===== src/rtl/pe_pkg.sv =====
// Shared definitions for the 8-requester priority encoder and arbiter.
package pe_pkg;

    localparam int NREQ = 8;
    localparam int IDXW = 3;

    typedef enum logic {
        IDLE  = 1'b0,
        GRANT = 1'b1
    } state_e;

    // Binary index to one-hot vector.
    function automatic logic [NREQ-1:0] idx_to_onehot(input logic [IDXW-1:0] idx);
        return NREQ'(1) << idx;
    endfunction

endpackage


===== src/rtl/rr_arbiter8_if.sv =====
// Request/grant bundle between the requesting agents and the arbiter.
// The release strobe is named rel because release is a reserved word.
interface rr_arbiter8_if;

    logic [pe_pkg::NREQ-1:0] req;
    logic                    mode;
    logic                    rel;
    logic [pe_pkg::NREQ-1:0] gnt;
    logic [pe_pkg::IDXW-1:0] gnt_idx;
    logic                    gnt_valid;
    logic                    timeout;

    modport master (
        output req, mode, rel,
        input  gnt, gnt_idx, gnt_valid, timeout
    );

    modport slave (
        input  req, mode, rel,
        output gnt, gnt_idx, gnt_valid, timeout
    );

endinterface


===== src/rtl/pe8x3_rot.sv =====
// Rotating 8-to-3 priority encoder: bit ptr has top priority, then ptr-1,
// wrapping down to ptr+1. With ptr=7 it is the plain highest-index-wins encoder.
module pe8x3_rot
    import pe_pkg::*;
(
    input  logic [NREQ-1:0] vec,
    input  logic [IDXW-1:0] ptr,
    output logic [IDXW-1:0] idx,
    output logic            valid
);

    logic [IDXW-1:0] pos;

    // Scan from lowest to highest priority so the last hit is the winner.
    always_comb begin
        // NOTE: every output gets a default first so no path leaves it unassigned (no latch).
        idx   = '0;
        valid = 1'b0;
        pos   = '0;
        for (int k = NREQ - 1; k >= 0; k--) begin
            pos = ptr - IDXW'(k);
            if (vec[pos]) begin
                idx   = pos;
                valid = 1'b1;
            end
        end
    end

endmodule


===== src/rtl/rr_arbiter8.sv =====
// Eight-way arbiter with fixed or round-robin priority, grant holding,
// release handshake and a hold-time watchdog. All outputs are registered.
module rr_arbiter8
    import pe_pkg::*;
#(
    parameter int MAX_HOLD = 16,
    parameter int CNTW     = 8
) (
    input  logic           clk,
    input  logic           rst_n,
    rr_arbiter8_if.slave   bus
);

    // Last counter value before the watchdog forces a release.
    localparam logic [CNTW-1:0] HOLD_LAST = (MAX_HOLD == 0) ? '0 : CNTW'(MAX_HOLD - 1);

    state_e          state;
    logic [NREQ-1:0] gnt_q;
    logic [IDXW-1:0] idx_q;
    logic [IDXW-1:0] ptr_q;
    logic            valid_q;
    logic            timeout_q;
    logic [CNTW-1:0] hold_cnt;

    logic            owner_req;
    logic            wd_hit;
    logic            grant_end;
    logic            arb_now;
    logic [NREQ-1:0] arb_vec;
    logic [IDXW-1:0] arb_ptr;
    logic [IDXW-1:0] win_idx;
    logic            win_valid;

    // Decide whether this cycle arbitrates and what the encoder sees.
    always_comb begin
        owner_req = bus.req[idx_q];
        wd_hit    = (MAX_HOLD != 0) && (hold_cnt == HOLD_LAST);
        grant_end = (state == GRANT) && (bus.rel || !owner_req || wd_hit);
        arb_now   = (state == IDLE) || grant_end;
        // The outgoing owner is masked so a grant end always hands over.
        arb_vec   = (state == GRANT) ? (bus.req & ~idx_to_onehot(idx_q)) : bus.req;
        arb_ptr   = bus.mode ? ptr_q : IDXW'(NREQ - 1);
    end

    pe8x3_rot u_enc (
        .vec   (arb_vec),
        .ptr   (arb_ptr),
        .idx   (win_idx),
        .valid (win_valid)
    );

    // Controller FSM with grant registers, hold counter and round-robin pointer.
    always_ff @(posedge clk or negedge rst_n) begin
        // NOTE: sequential state uses non-blocking assignments so every register samples pre-edge values.
        if (!rst_n) begin
            state     <= IDLE;
            gnt_q     <= '0;
            idx_q     <= '0;
            valid_q   <= 1'b0;
            timeout_q <= 1'b0;
            hold_cnt  <= '0;
            ptr_q     <= IDXW'(NREQ - 1);
        end else begin
            // Only a pure watchdog end raises timeout; release or a drop wins.
            timeout_q <= grant_end && wd_hit && !bus.rel && owner_req;
            if (arb_now) begin
                hold_cnt <= '0;
                if (win_valid) begin
                    state   <= GRANT;
                    gnt_q   <= idx_to_onehot(win_idx);
                    idx_q   <= win_idx;
                    valid_q <= 1'b1;
                    if (bus.mode) begin
                        ptr_q <= win_idx - IDXW'(1);
                    end
                end else begin
                    state   <= IDLE;
                    gnt_q   <= '0;
                    valid_q <= 1'b0;
                end
            end else if (MAX_HOLD != 0 && hold_cnt != HOLD_LAST) begin
                hold_cnt <= hold_cnt + CNTW'(1);
            end
        end
    end

    assign bus.gnt       = gnt_q;
    assign bus.gnt_idx   = idx_q;
    assign bus.gnt_valid = valid_q;
    assign bus.timeout   = timeout_q;

endmodule


===== src/flat_wrapper.sv =====
// flat-port wrapper written by rule: the top's interface ports become plain ports
module rr_arbiter8_flat import pe_pkg::*;
#(
    parameter int MAX_HOLD = 16,
    parameter int CNTW     = 8
)
  (clk, rst_n, bus_req, bus_mode, bus_rel, bus_gnt, bus_gnt_idx, bus_gnt_valid, bus_timeout);
  rr_arbiter8_if bus_i ();
  input  logic clk;
  input  logic rst_n;
  input wire logic [$bits(bus_i.req)-1:0] bus_req;
  input wire logic [$bits(bus_i.mode)-1:0] bus_mode;
  input wire logic [$bits(bus_i.rel)-1:0] bus_rel;
  output wire logic [$bits(bus_i.gnt)-1:0] bus_gnt;
  output wire logic [$bits(bus_i.gnt_idx)-1:0] bus_gnt_idx;
  output wire logic [$bits(bus_i.gnt_valid)-1:0] bus_gnt_valid;
  output wire logic [$bits(bus_i.timeout)-1:0] bus_timeout;
  assign bus_i.req = bus_req;
  assign bus_i.mode = bus_mode;
  assign bus_i.rel = bus_rel;
  assign bus_gnt = bus_i.gnt;
  assign bus_gnt_idx = bus_i.gnt_idx;
  assign bus_gnt_valid = bus_i.gnt_valid;
  assign bus_timeout = bus_i.timeout;
  rr_arbiter8 #(.MAX_HOLD(MAX_HOLD), .CNTW(CNTW)) u_core (.clk(clk), .rst_n(rst_n), .bus(bus_i));
endmodule

===== config.mk =====
export PLATFORM = ihp-sg13g2
export DESIGN_NAME = rr_arbiter8_flat
export DESIGN_NICKNAME = d
export VERILOG_FILES = /design/src/rtl/pe_pkg.sv /design/src/rtl/rr_arbiter8_if.sv /design/src/rtl/pe8x3_rot.sv /design/src/rtl/rr_arbiter8.sv /design/src/flat_wrapper.sv
export SDC_FILE = /design/constraint.sdc
export NUM_CORES = 1
export LEC_CHECK = 0
export ABC_AREA = 1
export BUFFER_PORTS_ARGS = -buffer_cell sg13g2_buf_1
export CORE_ASPECT_RATIO = 0.5
export CORE_MARGIN = 24
export CORE_UTILIZATION = 34
export CTS_CLUSTER_DIAMETER = 50
export DETAILED_ROUTE_END_ITERATION = 8
export GPL_TIMING_DRIVEN = 0
export HOLD_SLACK_MARGIN = 0.08
export PLACE_DENSITY_LB_ADDON = 0.15
export SYNTH_ARGS = -nofsm -noshare
export SYNTH_HDL_FRONTEND = slang
export SYNTH_SLANG_ARGS = --single-unit

===== constraint.sdc =====
create_clock -name clk -period 1.6 [get_ports clk]
set_clock_uncertainty 0.05 [all_clocks]
set_input_delay 0.08 -clock clk [delete_from_list [all_inputs] [get_ports clk]]
set_output_delay 0.08 -clock clk [all_outputs]
set_load 0.02 [all_outputs]

==> flow_summary.ini, run 1 <==
[critical_path]
slowest_delay_ns = 0.20
cp_num_buf_inv = 4
path_class = reg -> reg
crit_path_end_kind = flop
cp_common_cell = nand2_2
critical_path.top_delay_family = simple AND/OR/NAND/NOR gates
crit_fanout = 8
path_cells = nand2_2 -> buf_8 -> buf_16 -> a21oi_2 -> nand3_1 -> buf_1 -> nand3_1 -> nand2_2 -> nor2_2 -> nand2_2 -> nand2_2 -> nand2_2 -> nand2_2 -> nand2_2 -> nand2_2 -> nand2_2 -> buf_2 -> nor2_2 -> nand2b_1 -> o21ai_1
critPathSlowestCell = dfrbpq_2
crit_path_start_kind = flop
arrival_ns = 1.86
reg2reg_slack_ns = -0.26
required_ns = 1.61

[place]
gp_congestion = 0.466
pre_cts_ws_ns = -0.527
placed_cell_area_sq_um = 3450
dp_hpwl_mm = 5.41
port_buffers = 24
placed_cells = 308

[yosys]
synth_common_cells = 80 x nand2_1, 47 x nand3_1, 31 x inv_1
syn_area_per_cell_sq_um = 11.6
ys_types = 24
synthFlopType = dfrbpq_1
ys_seq_elements = 24
synth_nets = 288
yosysSeqAreaShare = 0.367
synth.area.top_cells = dfrbpq_1 37%, nand2_1 18%, nand3_1 13%, nor2_1 6.6%, inv_1 5.3%
syn_area_sq_um = 3210
postSynthCellCount = 276
yosys_warnings = 1
synth_area_leader_cell = dfrbpq_1
yosysTopAreaCellShare = 0.367
synth_most_common_cell = nand2_1

[clock_network]
clockBufferDepth = 2
cts_hold_buffers = 0
cts_buffers = 5
h-tree-depth = 2
cts_tree = built
cts-root-buf = buf_4
clkTransAtPathRegs_ns = 0.05
worstSkewPairLatency_ns = 0.19
cts_sinks = 24

[die]
nWellTaps = 0
start_util = 0.363
ios = 25
dieHeight_um = 117
die-area_sq_um = 21600
core_region_area_sq_um = 8820
rows = 17
die_w_um = 185

[route]
wl_per_cell_um = 19.7
remaining_drc_errors = 0
vias_per_cell = 5.47
via_count = 2148
initialDrtViolationCount = 117
ant_nets = 0
dr.pass1.iters = 4
wirelength_mm = 7.75

[power_and_ir_drop]
pwr-share-comb = 0.636
peakVddDrop_mv = 13.8
pwr-share-clk = 0.067
powerDensity_nw_per_um2 = 877
leakage_nw = 296
swShare = 0.425
seq_power_share = 0.297
internal_power_w = 0.00225
p_sw_w = 0.00166

[global_route]
grt_pass1_wl_mm = 12.1
antenna_found_initial = 0
grt_pass1_vias = 2110
grt_use_total = 0.0468
grt-ovfl-total = 0
grt_max_degree = 9

[sta]
rsz0062_at_grt = true
min_period_ns = 1.86
worst_pin_slew_ns = 0.230
drv_slew = 0
fin_crit_sh = 1.16
relSlewSlack = 0.908
fin_setup_tns_ns = -2.92
max_freq_ghz = 0.539
drv_fanout = 0
setup_viol = 15
hold_viol = 0
setup_slack_ns = -0.256

[cells_and_area]
stdcell_count = 393
drive_gt1_frac = 0.244
nets = 404
n_antenna_cell = 0
syn_to_final_growth_pct = 39.2
final_area_sq_um = 4460

[run_status]
status = complete, but fails checks
violations = setup timing

[flow_run]
drv_cap = 0

[worst_hold_path]
worstHoldPathType = in -> reg
## layout by cell type, fill, tap and decap left out, types with 2 or more instances in the layout
cell type  count
a21oi_1        7
a21oi_2        5
a22oi_1        3
buf_1        101
buf_16         2
buf_2          7
buf_4          7
buf_8          3
dfrbpq_1      19
dfrbpq_2       5
inv_1         21
inv_2          9
inv_4          3
nand2_1       52
nand2_2       34
nand3_1       47
nor2_1        15
nor2_2        17
nor2b_1        7
nor2b_2        2
nor3_1         6
o21ai_1       13
## what timing repair did
action / CTS / global route
setup endpoints to repair: 21 / 19
gates resized for setup: 60 / 21
pin swaps: 43 / 25
setup buffers: 65 / 18
## registers in the layout (all words and copies together) (netlist names)
| register | count |
|---|---|
| u_core.bus.gnt_idx | 3 |
| u_core.ptr_q | 3 |
| u_core.hold_cnt | 8 |
| u_core.bus.gnt | 8 |
| u_core.state | 1 |
| u_core.bus.timeout | 1 |
## worst min-delay path: stages
cell,delay [ns]
buf_1,0.05
a21oi_1,0.04
nand3_1,0.05
buf_4,0.10
nor3_1,0.03
## cell type report
cell class / instances / area (sq um)
plain buffers: 3 / 54.4
clock buffers: 8 / 94.3
fillers: 541 / 4360
inverters: 33 / 212
multi-input cells: 216 / 2000
flip-flops and latches: 24 / 1180
repair buffers: 109 / 911
## path summary, 6_finish.rpt
kind | startpoint | to | cells past startpoint
setup / recovery | u_core.ptr_q[0] | u_core.bus.gnt[2] | 20
hold / removal | bus_rel | u_core.hold_cnt[2] | 5
setup reg to reg | u_core.ptr_q[0] | u_core.bus.gnt[2] | 20
hold reg to reg | u_core.hold_cnt[0] | u_core.hold_cnt[0] | 1
max in group asynchronous | rst_n | u_core.bus.gnt[0] | 3
min in group asynchronous | rst_n | u_core.ptr_q[1] | 2
## per-layer routing
layer,wire length (um),global-route usage,vias up
Metal5,0,0,-
Metal4,409,0.00369,0
Metal3,3120,0.0697,71
Metal2,4230,0.120,926
Metal1,-,-,1151
## through the flow
step                      total power (W)  hold slack [ns]   util
after global placement            0.00279            0.208  0.384
after global routing              0.00423            0.155  0.506
final                             0.00391            0.144  0.506
after detailed placement          0.00282            0.213  0.391
after CTS                         0.00367           0.0989  0.484
after floorplan                   0.00238            0.127      -
## cells by family (layout without fill, tap and decap cells)
logic type	after synthesis	count (layout)	share of synthesized area
buf+inv	36	153	0.0668
simple gates	186	186	0.477
compound gates	29	29	0.0854
flops	24	24	0.367
xor+xnor	1	1	0.00453
## power by group through the flow
stage / Sequential [W] / Clock [W] / Combinational (W)
2_1_floorplan: 0.00121 / 0 / 0.00117
3_3_place_gp: 0.00116 / 0 / 0.00163
3_5_place_dp: 0.00116 / 0 / 0.00165
4_1_cts: 0.00116 / 0.000270 / 0.00224
5_1_grt: 0.00118 / 0.000292 / 0.00276
6_report: 0.00116 / 0.000261 / 0.00249
Power figures use the tool's default switching activity.
==> inputs of run 2 (changes only) <==
--- a/config.mk
+++ b/config.mk
@@ -7,9 +7,11 @@
 export LEC_CHECK = 0
 export ABC_AREA = 1
 export BUFFER_PORTS_ARGS = -buffer_cell sg13g2_buf_1
-export CORE_ASPECT_RATIO = 0.5
+export CELL_PAD_IN_SITES_DETAIL_PLACEMENT = 1
+export CELL_PAD_IN_SITES_GLOBAL_PLACEMENT = 2
+export CORE_ASPECT_RATIO = 1.25
 export CORE_MARGIN = 24
-export CORE_UTILIZATION = 34
+export CORE_UTILIZATION = 31
 export CTS_CLUSTER_DIAMETER = 50
 export DETAILED_ROUTE_END_ITERATION = 8
 export GPL_TIMING_DRIVEN = 0
==> flow_summary.ini, run 2 (same netlist as run 1, synthesis figures left out) <==
[global_route]
grt-ovfl-total = 0
use_metal2 = 0.156
grt_use_total = 0.0526
grt_max_degree = 9
grtUsagemetal3 = 0.0655
grt-busiest-layer = Metal2
antenna_found_initial = 0
grt_pass1_wl_mm = 13.5
grtUsagemetal4 = 0
grt_pass1_vias = 2168

[sta]
setup_viol = 15
fin_crit_sh = 1.14
relSlewSlack = 0.903
drv_slew = 0
setup_slack_ns = -0.217
drv_fanout = 0
min_period_ns = 1.82
hold_ws_ns = 0.134
worst_pin_slew_ns = 0.242
hold_viol = 0
rsz0062_at_grt = true
max_freq_ghz = 0.550

[route]
remaining_drc_errors = 0
initialDrtViolationCount = 122
wirelength_mm = 8.57
ant_nets = 0
dr.pass1.iters = 4
vias_per_cell = 5.46
via_count = 2084
wl_per_cell_um = 22.4

[critical_path]
arrival_ns = 1.83
crit_path_end_kind = flop
slowest_delay_ns = 0.19
path_cells = nand2_2 -> buf_2 -> o21ai_1 -> buf_2 -> nand3_1 -> nand3_1 -> nand2_2 -> nor2_2 -> nand2_2 -> nand2_2 -> nand2_2 -> nand2_2 -> nand2_2 -> nand2_2 -> nand2_2 -> buf_1 -> nor2_2 -> nand2b_1 -> o21ai_1
critPathSlowestCell = dfrbpq_2
path_class = reg -> reg
required_ns = 1.61
worstSetupPathDepth = 19
cp_common_cell = nand2_2
crit_path_start_kind = flop
critical_path.top_delay_family = simple AND/OR/NAND/NOR gates
cp_num_buf_inv = 3
ff2ff_path_depth = 19
reg2reg_slack_ns = -0.22
crit_fanout = 6

[die]
start_util = 0.322
dieHeight_um = 162
ios = 25
core_region_area_sq_um = 9940
die_w_um = 139
nWellTaps = 0
rows = 29
die-area_sq_um = 22500

[clock_network]
clkTransAtPathRegs_ns = 0.05
cts_buffers = 5
cts_tree = built
cts-root-buf = buf_4
cts_sinks = 24
h-tree-depth = 2
clockBufferDepth = 2
worstSkewPairLatency_ns = 0.19

[flow_run]
drv_cap = 0

[power_and_ir_drop]
powerDensity_nw_per_um2 = 900
leakage_nw = 325
peakVddDrop_mv = 8.89

[cells_and_area]
n_antenna_cell = 0
nets = 393
syn_to_final_growth_pct = 40.0
drive_gt1_frac = 0.327
layout_commonest_cell = buf_1
multi_input_area_sq_um = 2080
fillCellCount = 767
layout_common_cells = 88 x buf_1, 53 x nand2_2, 47 x nand3_1
final-seq-area_sq_um = 1190

[place]
port_buffers = 24
pre_cts_ws_ns = -0.655
gp_congestion = 0.455
dp_hpwl_mm = 6.35

[worst_hold_path]
worstHoldPathType = in -> reg
holdPathStages = 5

[run_status]
violations = setup timing
status = complete, but fails checks
## run 2: cell count changes in the layout (fill, tap and decap cells not counted)
cell      before  now
buf_1        101   88
nor2_2        17   19
nand2_1       52   33
inv_1         21   17
dfrbpq_1      19   17
nor2_1        15   13
buf_8          3    4
dfrbpq_2       5    7
inv_4          3    2
nand2_2       34   53
buf_4          7    8
inv_2          9   14
## run 2: where the power goes
part | internal (W) | switching (W) | total (W)
clock | 0.000136 | 0.000130 | 0.000267
combinational | 0.00107 | 0.00154 | 0.00261
sequential | 0.00108 | 0.0000796 | 0.00116
## run 2: path summary, 6_finish.rpt
kind                                         start                 end
worst min-delay path                       bus_rel  u_core.hold_cnt[3]
max in group asynchronous                    rst_n  u_core.hold_cnt[6]
worst max register to register     u_core.ptr_q[0]   u_core.bus.gnt[2]
min in group asynchronous                    rst_n  u_core.hold_cnt[5]
worst max-delay path               u_core.ptr_q[0]   u_core.bus.gnt[2]
worst min register to register  u_core.hold_cnt[0]  u_core.hold_cnt[0]
## run 2: through the flow
stage	util	setup TNS [ns]	total power, W	std cells	area (sq um)
finish	0.451	-2.33	0.00404	382	4490
global route	0.451	-4.93	0.00438	382	4490
CTS	0.417	-2.07	0.00367	361	4140
detailed placement	0.347	-9.26	0.00286	309	3450
global placement	0.341	-7.91	0.00284	300	3390
floorplan	-	0	0.00238	276	3210
## run 2: layout make-up
cell class,instances,area share
Buffer,3,0.0121
Clock buffer,8,0.0210
Inverter,33,0.0481
Multi-Input combinational cell,216,0.464
Sequential cell,24,0.265
Timing Repair Buffer,98,0.190
## run 2: what timing repair did
action                     in CTS  in global routing
setup buffers                  44                 27
gates cloned                    0                  0
gates resized for setup        67                 43
setup endpoints to repair      21                 21
hold buffers                    0                  0
pin swaps                      41                 47
## run 2: tightest hold or removal path, stage by stage
cell and delay, ns:
buf_1 0.05, a21oi_1 0.03, nand3_1 0.05, buf_4 0.10, nor3_1 0.04
## run 2: metal layers
metal   routed length [um]  part of all wire
Metal2                5500              0.64
Metal4                 143             0.017
Metal3                2930              0.34
Metal5                   0                 0
==> inputs of run 3 (changes only) <==
--- a/config.mk
+++ b/config.mk
@@ -11,7 +11,7 @@
 export CELL_PAD_IN_SITES_GLOBAL_PLACEMENT = 2
 export CORE_ASPECT_RATIO = 1.25
 export CORE_MARGIN = 24
-export CORE_UTILIZATION = 31
+export CORE_UTILIZATION = 34
 export CTS_CLUSTER_DIAMETER = 50
 export DETAILED_ROUTE_END_ITERATION = 8
 export GPL_TIMING_DRIVEN = 0
==> constraint.sdc (replaced) <==
create_clock -name clk -period 1.99 [get_ports clk]
set_clock_uncertainty 0.05 [all_clocks]
set_input_delay 0.0995 -clock clk [delete_from_list [all_inputs] [get_ports clk]]
set_output_delay 0.0995 -clock clk [all_outputs]
set_load 0.02 [all_outputs]
==> flow_summary.ini, run 3 (same netlist as run 1, synthesis figures left out) <==
[run_status]
status = complete, no violations

[sta]
fin_setup_tns_ns = 0
hold_viol = 0
drv_fanout = 0
relSlewSlack = 0.907
setup_viol = 0
max_freq_ghz = 0.548
setup_slack_ns = 0.164
min_period_ns = 1.83
fin_crit_sh = 0.917
drv_slew = 0
worst_pin_slew_ns = 0.234

[clock_network]
cts_tree = built
cts_hold_buffers = 0
cts_buffers = 5
h-tree-depth = 2
worstSkewPairLatency_ns = 0.19
clkTransAtPathRegs_ns = 0.04
cts-root-buf = buf_4
cts_sinks = 24
clockBufferDepth = 2

[power_and_ir_drop]
peakVddDrop_mv = 4.92
leakage_nw = 312
powerDensity_nw_per_um2 = 714

[die]
die_w_um = 135
die-area_sq_um = 21100
start_util = 0.351
rows = 28
nWellTaps = 0
core_region_area_sq_um = 9140
dieHeight_um = 157
ios = 25

[route]
ant_nets = 0
remaining_drc_errors = 0
via_count = 1883
vias_per_cell = 5.65
initialDrtViolationCount = 122
wl_per_cell_um = 23.1
wirelength_mm = 7.70
dr.pass1.iters = 4

[critical_path]
path_class = reg -> reg
crit_start = u_core.ptr_q[0]
crit_path_end_kind = flop
r2r-start = u_core.ptr_q[0]
required_ns = 2.00
crit_path_start_kind = flop
critPathSlowestCell = dfrbpq_2
cp_common_cell = nand2_1
path_cells = nand2_2 -> buf_8 -> buf_8 -> nor2_1 -> a21oi_2 -> nand3_1 -> nand3_1 -> nand2_2 -> nor2_2 -> nand2_1 -> nand2_1 -> nand2_1 -> nand2_1 -> nand2_1 -> nand2_1 -> nand2_2 -> nand2b_2 -> o21ai_1
arrival_ns = 1.84
slowest_delay_ns = 0.20
crit_fanout = 8

[cells_and_area]
layout_commonest_cell = nand2_1
syn_to_final_growth_pct = 20.3
n_antenna_cell = 0
nets = 347
stdcell_count = 333
drive_gt1_frac = 0.186
layout_common_cells = 69 x nand2_1, 47 x nand3_1, 44 x buf_1
final_area_sq_um = 3860

[global_route]
grt_pass1_vias = 1953
grt_pass1_wl_mm = 12.0
antenna_found_initial = 0
grt_use_total = 0.0513
grt-ovfl-total = 0
grt_max_degree = 9

[place]
gp_congestion = 0.469
port_buffers = 24
dp_hpwl_mm = 6.14
placed_cells = 308
pre_cts_ws_ns = -0.253
placed_cell_area_sq_um = 3440

[flow_run]
drv_cap = 0

[worst_hold_path]
worstHoldPathType = in -> reg
worstHoldStart = bus_rel
run 3: where the power goes:
part	switching [W]	internal [W]	total (W)
clock network	0.0000986	0.0000926	0.000191
logic	0.00102	0.000609	0.00163
registers	0.0000700	0.000866	0.000936
total	0.00119	0.00157	0.00275
run 3: worst paths after layout:
check                                endpoint  slack (ns)  cells after the start
max reg2reg                 u_core.bus.gnt[7]        0.16                     18
min                        u_core.hold_cnt[3]        0.11                      4
max                         u_core.bus.gnt[7]        0.16                     18
min in group asynchronous   u_core.bus.gnt[5]        0.20                      2
max in group asynchronous  u_core.hold_cnt[7]        1.38                      3
min reg2reg                u_core.hold_cnt[0]        0.22                      1
run 3: through the flow:
step                hold slack (ns)  total power (W)  utilization
finish                        0.114          0.00275        0.422
global route                  0.138          0.00301        0.422
CTS                           0.112          0.00253        0.390
detailed placement            0.214          0.00228        0.376
global placement              0.211          0.00226        0.370
floorplan                     0.147          0.00191            -
run 3: repair_timing:
action,in CTS,in global routing
hold endpoints to repair,0,0
gates resized for setup,7,38
setup buffers,4,16
pin swaps,3,21
setup endpoints to repair,14,15
run 3: final cells by class:
type                    instances  area [sq um]
fillers                       712          5290
multi-input cells             216          1920
flip-flops and latches         24          1180
repair buffers                 52           437
inverters                      33           189
clock buffers                   5          72.6
plain buffers                   3          54.4
run 3: worst max-delay path, delay by kind of cell, from the launching register on:
kind	cells	cell delay [ns]
AO/OA/AOI/OAI	2	0.20
buffers and inverters	2	0.16
flip-flops	1	0.20
AND/OR/NAND/NOR	14	1.10
run 3: per-layer routing:
layer / share of wire / GRT usage / wire (um) / vias up
Metal5: 0 / 0 / 0 / -
Metal4: 0.014 / 0 / 110 / 0
Metal3: 0.35 / 0.0660 / 2680 / 25
Metal2: 0.64 / 0.149 / 4910 / 826
Metal1: - / - / - / 1032
